**config.mk**
```make
export PLATFORM = ihp-sg13g2
export DESIGN_NAME = lfsr_prbs_gen
export DESIGN_NICKNAME = d
export VERILOG_FILES = /design/src/rtl/lfsr_prbs_gen.sv
export SDC_FILE = /design/constraint.sdc
export NUM_CORES = 1
export LEC_CHECK = 0
export BUFFER_PORTS_ARGS = -buffer_cell sg13g2_buf_1
export CAP_MARGIN = 20
export CORE_MARGIN = 30
export CORE_UTILIZATION = 59
export DETAILED_ROUTE_END_ITERATION = 8
export PLACE_DENSITY = 0.87
export SLEW_MARGIN = 40
export SYNTH_ARGS = -nofsm -noshare
export SYNTH_HDL_FRONTEND = slang
export SYNTH_SLANG_ARGS = --single-unit
```
**constraint.sdc**
```tcl
create_clock -name clk -period 2.7 [get_ports clk]
set_input_delay 0.135 -clock clk [delete_from_list [all_inputs] [get_ports clk]]
set_output_delay 0.135 -clock clk [all_outputs]
set_load 0.05 [all_outputs]
```
**src/rtl/lfsr_prbs_gen.sv**
```systemverilog
// lfsr_prbs_gen: parametrised Fibonacci LFSR pseudo-random word generator.
// The register advances OUT_WIDTH single steps per delivered word. Words are
// handed to a sink over a valid/ready handshake. The block also supports a
// runtime seed load, recovery from the all-zero lock-up state, and a
// wrapping counter of accepted words.
//
// Single step: next[WIDTH-1:1] = cur[WIDTH-2:0], next[0] = ^(cur & TAPS).
// out_data = state[OUT_WIDTH-1:0], so the first bit generated in a word
// ends up as its MSB.
//
// Ports:
//   clk            system clock, rising edge
//   rst            synchronous active-high reset
//   seed_load      load seed_value (zero is replaced by SEED) this cycle
//   seed_value     new seed, WIDTH bits
//   out_valid      out_data holds a valid word
//   out_ready      sink accepts the word
//   out_data       generated word, OUT_WIDTH bits
//   word_count     accepted words, wraps, COUNT_WIDTH bits
//   lockup_err     one-cycle pulse when a zero state is replaced by SEED
//
// Optional build macro LFSR_PRBS_CHECK_EN adds an independent checker LFSR:
//   chk_valid      a word to check is present on chk_data
//   chk_data       word under test, OUT_WIDTH bits
//   chk_err_count  saturating count of mismatching words, 16 bits

module lfsr_prbs_gen #(
  parameter int unsigned      WIDTH       = 8,
  parameter logic [WIDTH-1:0] TAPS        = WIDTH'(8'hB8),
  parameter logic [WIDTH-1:0] SEED        = {WIDTH{1'b1}},
  parameter int unsigned      OUT_WIDTH   = 8,
  parameter int unsigned      COUNT_WIDTH = 32
) (
  input  logic                   clk,
  input  logic                   rst,
  input  logic                   seed_load,
  input  logic [WIDTH-1:0]       seed_value,
  output logic                   out_valid,
  input  logic                   out_ready,
  output logic [OUT_WIDTH-1:0]   out_data,
  output logic [COUNT_WIDTH-1:0] word_count,
  output logic                   lockup_err
`ifdef LFSR_PRBS_CHECK_EN
  ,
  input  logic                   chk_valid,
  input  logic [OUT_WIDTH-1:0]   chk_data,
  output logic [15:0]            chk_err_count
`endif
);

  // Parameter legality, rejected at elaboration.
  if (WIDTH < 2 || WIDTH > 64) begin : g_err_width
    $error("lfsr_prbs_gen: WIDTH must be in 2..64");
  end
  if (OUT_WIDTH < 1 || OUT_WIDTH > WIDTH) begin : g_err_out_width
    $error("lfsr_prbs_gen: OUT_WIDTH must be in 1..WIDTH");
  end
  if (SEED == '0) begin : g_err_seed
    $error("lfsr_prbs_gen: SEED must be nonzero");
  end
  if (TAPS == '0) begin : g_err_taps
    $error("lfsr_prbs_gen: TAPS must be nonzero");
  end

  typedef enum logic [0:0] {
    S_PRIME = 1'b0,
    S_RUN   = 1'b1
  } fsm_e;

  // OUT_WIDTH single steps unrolled into one combinational word step.
  function automatic logic [WIDTH-1:0] word_step(input logic [WIDTH-1:0] cur);
    logic [WIDTH-1:0] s;
    s = cur;
    for (int unsigned i = 0; i < OUT_WIDTH; i++) begin
      s = {s[WIDTH-2:0], ^(s & TAPS)};
    end
    return s;
  endfunction

  fsm_e                   fsm_q;
  logic [WIDTH-1:0]       state_q;
  logic                   out_valid_q;
  logic [COUNT_WIDTH-1:0] word_count_q;
  logic                   lockup_err_q;

  logic [WIDTH-1:0]       step_c;
  logic [WIDTH-1:0]       load_val_c;
  logic                   seed_zero_c;
  logic                   xfer_c;
  logic                   state_zero_c;

  // Next word state, seed substitution and handshake qualifiers.
  always_comb begin
    step_c       = word_step(state_q);
    seed_zero_c  = (seed_value == '0);
    load_val_c   = seed_zero_c ? SEED : seed_value;
    xfer_c       = out_valid_q & out_ready;
    state_zero_c = (state_q == '0);
  end

  // Generator FSM: PRIME computes the first word of a sequence, RUN advances
  // only when the sink takes the current word. A transfer is always counted,
  // even when a seed load in the same cycle replaces the following word.
  always_ff @(posedge clk) begin
    if (rst) begin
      fsm_q        <= S_PRIME;
      state_q      <= SEED;
      out_valid_q  <= 1'b0;
      word_count_q <= '0;
      lockup_err_q <= 1'b0;
    end else begin
      lockup_err_q <= 1'b0;
      if (xfer_c) begin
        word_count_q <= word_count_q + COUNT_WIDTH'(1);
      end
      if (seed_load) begin
        state_q      <= load_val_c;
        lockup_err_q <= seed_zero_c;
        out_valid_q  <= 1'b0;
        fsm_q        <= S_PRIME;
      end else if (state_zero_c) begin
        // A zero state would stick forever; restart from SEED.
        state_q      <= SEED;
        lockup_err_q <= 1'b1;
        out_valid_q  <= 1'b0;
        fsm_q        <= S_PRIME;
      end else begin
        case (fsm_q)
          S_PRIME: begin
            state_q     <= step_c;
            out_valid_q <= 1'b1;
            fsm_q       <= S_RUN;
          end
          S_RUN: begin
            if (xfer_c) begin
              state_q <= step_c;
            end
          end
          default: begin
            fsm_q       <= S_PRIME;
            out_valid_q <= 1'b0;
          end
        endcase
      end
    end
  end

  assign out_valid  = out_valid_q;
  assign out_data   = state_q[OUT_WIDTH-1:0];
  assign word_count = word_count_q;
  assign lockup_err = lockup_err_q;

`ifdef LFSR_PRBS_CHECK_EN
  logic [WIDTH-1:0]     chk_q;
  logic [WIDTH-1:0]     chk_step_c;
  logic [OUT_WIDTH-1:0] chk_exp_c;
  logic [15:0]          chk_err_q;

  // Expected word is the low slice of the checker's next state.
  always_comb begin
    chk_step_c = word_step(chk_q);
    chk_exp_c  = chk_step_c[OUT_WIDTH-1:0];
  end

  // Checker LFSR tracks the stream independently; seed_load wins over a check.
  always_ff @(posedge clk) begin
    if (rst) begin
      chk_q     <= SEED;
      chk_err_q <= '0;
    end else if (seed_load) begin
      chk_q <= load_val_c;
    end else if (chk_valid) begin
      chk_q <= chk_step_c;
      if ((chk_data != chk_exp_c) && (chk_err_q != 16'hFFFF)) begin
        chk_err_q <= chk_err_q + 16'(1);
      end
    end
  end

  assign chk_err_count = chk_err_q;
`endif

endmodule

```
==> flow_summary.ini, run 1 <==
[pwr]
p_sw_uw = 272.2
seqPwrFrac_pct = 66.9
p_leak_uw = 0.1438
powerDensity_nw_per_um2 = 269.8
combPwrFrac_pct = 13.6
ir_drop_uv = 2639
power.total_uw = 1353
p_sw_share_pct = 20.11
internal_power_uw = 1081
p_clk_share_pct = 19.5

[detailed_routing]
drc = 0
num_vias = 1872
dr.pass1.iters = 5
wl_um = 7843
via_per_inst = 5.318
drt_iter0_drc = 103
ant_nets = 0
wl_per_cell_um = 22.28

[synth]
synth_area_leader_cell = dfrbpq_1
ys_ff_latch = 43
yosysSeqAreaShare_pct = 50.53
synth_cell_types = 29
syn_avg_cell_area_um2 = 17.23
yosysWarnings = 1
synth.most_common_cell = dfrbpq_1
synthCells = 242
syn_area_um2 = 4169
synth_ff_type = dfrbpq_1
synth_top_area_share_pct = 50.53
synth.top_cells.by_count = dfrbpq_1, nor2_1, xor2_1, xnor2_1
synth.area.top_cells = dfrbpq_1, xor2_1, xnor2_1

[clock_network]
ctsResizeCount = 0
cts_buffers = 9
cts_setup_buffers = 0
cts.clk_slew.worst_paths_ns = 0.04
cts_buffer_depth = 2
cts.sinks = 43
clkLatencyLatePin_ns = 0.23
cts_root_buf = buf_4
cts_tree = built
htree_num_levels = 3
holdBufCountCts = 0

[timing]
clock_skew_ns = 0.004208
setup_slack_ns = 1.083
setup_viol = 0
setup_tns_ns = 0
slew_headroom_pct = 85.25
worst_pin_slew_ns = 0.3699
finalMaxSlewViolations = 0
fmax_mhz = 618.3
drv_fanout = 0
period_needed_ns = 1.617
period_share_pct = 59.90
grt_setup_unrepaired = false
hold_viol = 0

[global_route]
grt_first_pass_wirelength_um = 12420
grt_max_degree = 9
antenna_found_initial = 0
grt_overflow = 0
grt_pass1_vias = 1937
groute.usage.overall_pct = 5.190

[finish]
seqCellArea_um2 = 2107
area_delta_synth_final_pct = 20.32
multi_input_area_um2 = 1921
diodes = 0
design_area_um2 = 5017
nFillCells = 317
drive_above_1_share_pct = 3.693
final_nets = 361

[job]
max-cap-violations = 0

[setup_path]
worst_setup_path_end_kind = flop
cp_data_required_time_ns = 2.81
worstSetupStartpoint = word_count[1]
crit_arrival_ns = 1.72
rrSetupSlack_ns = 1.08
reg2reg_from = word_count[1]
cp-start-kind = flop
path_class = flop to flop
worstPathMaxFanout = 8

[die]
nWellTaps = 0
start_util_pct = 60.03
dieWidth_um = 144.1
dieHeight_um = 144.1
num_io_pins = 54
fp.coreArea_um2 = 6946
die_area_um2 = 20750
rows = 22

[worst_hold_path]
worstHoldStart = rst
hold_class = input pin to flop

[placement]
gp_congestion = 0.5144
placed_area_um2 = 4859
dp_slack_ns = 1.097
port_buffers = 53
dp_hpwl_um = 6464

[status]
status = completed
[final timing paths]
| kind | to | depth (start not counted) |
|---|---|---|
| hold / removal | word_count[30] | 2 |
| setup reg to reg | word_count[19] | 8 |
| hold reg to reg | word_count[31] | 2 |
| setup / recovery | word_count[19] | 8 |
[metal layers]
metal / routed length, µm / vias up / global-route usage (%) / part of all wire, %
Metal3: 3182 / 24 / 7.555 / 41
Metal2: 4572 / 820 / 13.94 / 58
Metal1: - / 1028 / - / -
Metal5: 0 / - / 0 / 0
Metal4: 88 / 0 / 0 / 1.1
[sequential cells by signal (all words and copies together), names as in the netlist]
| register | count |
|---|---|
| word_count | 32 |
| out_data | 8 |
| fsm_q | 1 |
| lockup_err | 1 |
| out_valid | 1 |
[worst max-delay path, cell delays in order (launching register included)]
cell	delay [ns]
dfrbpq_1	0.22
nand2_1	0.12
nor4_2	0.24
buf_1	0.19
buf_1	0.19
buf_1	0.19
nand4_1	0.16
xor2_1	0.13
nor2_1	0.05
[final cells by class]
| class | instances | share of cell area, % |
|---|---|---|
| tie | 43 | 6.221 |
| timing repair buffer | 64 | 9.259 |
| sequential | 43 | 41.99 |
| inverter | 10 | 1.085 |
| multi-input combinational | 178 | 38.30 |
| clock buffer | 9 | 2.604 |
| clock inverter | 5 | 0.5425 |
[cells by family after synthesis]
group	Yosys count	share of synthesized area, %
xor+xnor	47	16.36
simple gates	109	24.41
flops	43	50.53
compound gates	22	5.303
other cells	1	0.1741
buf+inv	20	3.220
[stage by stage]
| step | cells | hold slack (ns) | util, % |
|---|---|---|---|
| 2_1_floorplan | 284 | 0.2684 | - |
| 5_1_grt | 352 | 0.1300 | 72.23 |
| 6_report | 352 | 0.1326 | 72.23 |
| 3_5_place_dp | 338 | 0.3137 | 69.96 |
| 4_1_cts | 352 | 0.1225 | 72.23 |
| 3_3_place_gp | 338 | 0.3060 | 69.96 |
[cell usage in the layout (no fill, tap or decap), types with 2 or more instances in the layout]
cell type  instances
nand2b_1           7
nor3_1             3
nor2_1            32
buf_1             64
nand3b_1           2
xor2_1            26
xnor2_1           21
buf_4              9
nor4_2             2
nand4_1           13
and2_1             7
o21ai_1            7
dfrbpq_1          43
tiehi             43
nor4_1             4
inv_1             15
a21oi_1            6
nand3_1           13
a22oi_1            7
nor2b_1            4
and3_1             4
nand2_1           11
and4_1             3
[power groups by stage]
stage	clock network, µW	logic, µW	registers, µW
final	264	184	905
after global placement	0	180	915
after global routing	292	199	908
after detailed placement	0	183	916
after CTS	272	184	905
after floorplan	0	111	946
(Power assumes the default switching activity.)
==> run 2: changes to the inputs <==
--- a/config.mk
+++ b/config.mk
@@ -8,9 +8,9 @@
 export BUFFER_PORTS_ARGS = -buffer_cell sg13g2_buf_1
 export CAP_MARGIN = 20
 export CORE_MARGIN = 30
-export CORE_UTILIZATION = 59
+export CORE_UTILIZATION = 55
 export DETAILED_ROUTE_END_ITERATION = 8
-export PLACE_DENSITY = 0.87
+export PLACE_DENSITY = 0.82
 export SLEW_MARGIN = 40
 export SYNTH_ARGS = -nofsm -noshare
 export SYNTH_HDL_FRONTEND = slang
==> constraint.sdc (replaced) <==
create_clock -name clk -period 1.5 [get_ports clk]
set_input_delay 0.075 -clock clk [delete_from_list [all_inputs] [get_ports clk]]
set_output_delay 0.075 -clock clk [all_outputs]
set_load 0.05 [all_outputs]
==> run 2 against run 1 <==
Against the previous run: core utilization is 2.0 points lower; critical path type unchanged; clock skew is 0.0029 ns higher; sequential cell count unchanged; clock-buffer cell count is the same; cell count is 1.1% higher; critical path depth is 2 lower.
==> flow_summary.ini, run 2 (synthesis gave the netlist of run 1 again) <==
[clock_network]
clkLatencyLatePin_ns = 0.23
cts_tree = built
cts_root_buf = buf_4
holdBufCountCts = 0
ctsResizeCount = 0
cts_buffer_depth = 2
cts_buffers = 9
cts.clk_slew.worst_paths_ns = 0.05
cts_setup_buffers = 0
cts.sinks = 43
htree_num_levels = 3

[timing]
setup_tns_ns = 0
setup_viol = 0
fmax_mhz = 737.3
period_needed_ns = 1.356
slew_headroom_pct = 86.66
worst_pin_slew_ns = 0.3345
hold_viol = 0
drv_fanout = 0
finalMaxSlewViolations = 0
period_share_pct = 90.43
setup_slack_ns = 0.1436
clock_skew_ns = 0.007106
grt_setup_unrepaired = false

[finish]
final_nets = 365
layout_common_cells = buf_1, dfrbpq_1, tiehi
layout_commonest_cell = buf_1
drive_above_1_share_pct = 3.652
seqCellArea_um2 = 2107
diodes = 0
multi_input_area_um2 = 1921
fin_cells = 356
nFillCells = 378
area_delta_synth_final_pct = 21.02
largest_reg_flops = 32

[setup_path]
reg2reg_from = out_valid
worstSetupStartpoint = out_valid
crit_chain = nand2_2 > nor4_2 > buf_1 > nand4_1 > xor2_1 > nor2_1
path_class = flop to flop
slowest_stage = nor4_2
worst_path_largest_cell_delay_ns = 0.33
crit_arrival_ns = 1.46
cp-start-kind = flop
cp_data_required_time_ns = 1.60
worst_setup_path_end_kind = flop
worstPathMaxFanout = 8

[placement]
dp.cells = 342
dp_slack_ns = 0.1567
port_buffers = 53
gp_congestion = 0.5224
dp_hpwl_um = 6522

[die]
num_io_pins = 54
dieHeight_um = 147.1
fp.coreArea_um2 = 7185
nWellTaps = 0
dieWidth_um = 147.1
rows = 22
start_util_pct = 58.03
die_area_um2 = 21630

[pwr]
ir_drop_uv = 4569
internal_power_uw = 1949
p_sw_share_pct = 20.87
seqPwrFrac_pct = 65.6
combPwrFrac_pct = 14.2
p_sw_uw = 513.9
p_clk_share_pct = 20.2
p_leak_uw = 0.1493
powerDensity_nw_per_um2 = 488.1

[global_route]
grt_first_pass_wirelength_um = 12460
grt_pass1_vias = 1889
antenna_found_initial = 0
grt_max_degree = 9
groute.usage.overall_pct = 5.132
grt_overflow = 0

[worst_hold_path]
worstHoldStart = rst
hold_class = input pin to flop

[detailed_routing]
drt_iter0_drc = 135
drc = 0
wl_um = 7936
ant_nets = 0
num_vias = 1810
dr.pass1.iters = 4
wl_per_cell_um = 22.29
via_per_inst = 5.084

[job]
max-cap-violations = 0

[status]
status = completed
run 2: worst max-delay path: cells and delay by family, from the launching register on:
kind | cells | cell delay [ns]
flip-flops | 1 | 0.23
buffers and inverters | 1 | 0.23
XOR/XNOR | 1 | 0.13
AND/OR/NAND/NOR | 4 | 0.63
run 2: through the flow:
| stage | util [%] | instance area (µm²) | hold WS, ns | power [µW] |
|---|---|---|---|---|
| finish | 70.23 | 5046 | 0.08913 | 2463 |
| global route | 70.23 | 5046 | 0.09096 | 2551 |
| CTS | 70.23 | 5046 | 0.08805 | 2474 |
| detailed placement | 68.03 | 4888 | 0.3052 | 1986 |
| global placement | 68.03 | 4888 | 0.2955 | 1976 |
| floorplan | - | 4474 | 0.2084 | 1903 |
run 2: routing by layer:
metal,vias to the layer above,GRT usage [%],wire (µm)
Metal1,1032,-,-
Metal3,15,8.016,3503
Metal5,-,0,0
Metal2,763,13.07,4366
Metal4,0,0,66
run 2: cell type report:
class                           count  area share [%]
Multi-Input combinational cell    178           38.08
Inverter                           10           1.079
Clock buffer                        9           2.589
Sequential cell                    43           41.75
Timing Repair Buffer               68           9.781
Tie cell                           43           6.185
Clock inverter                      5          0.5394
run 2: final timing paths:
path / to / slack [ns] / depth (start not counted)
setup reg to reg: word_count[24] / 0.14 / 6
setup / recovery: word_count[24] / 0.14 / 6
hold / removal: lockup_err / 0.09 / 2
hold reg to reg: word_count[31] / 0.32 / 2
run 2: power by group through the flow:
stage | Clock [µW] | Sequential [µW] | Combinational (µW)
2_1_floorplan | 0 | 1700 | 200
6_report | 496 | 1620 | 351
4_1_cts | 506 | 1620 | 352
3_3_place_gp | 0 | 1630 | 343
5_1_grt | 551 | 1620 | 382
3_5_place_dp | 0 | 1640 | 349
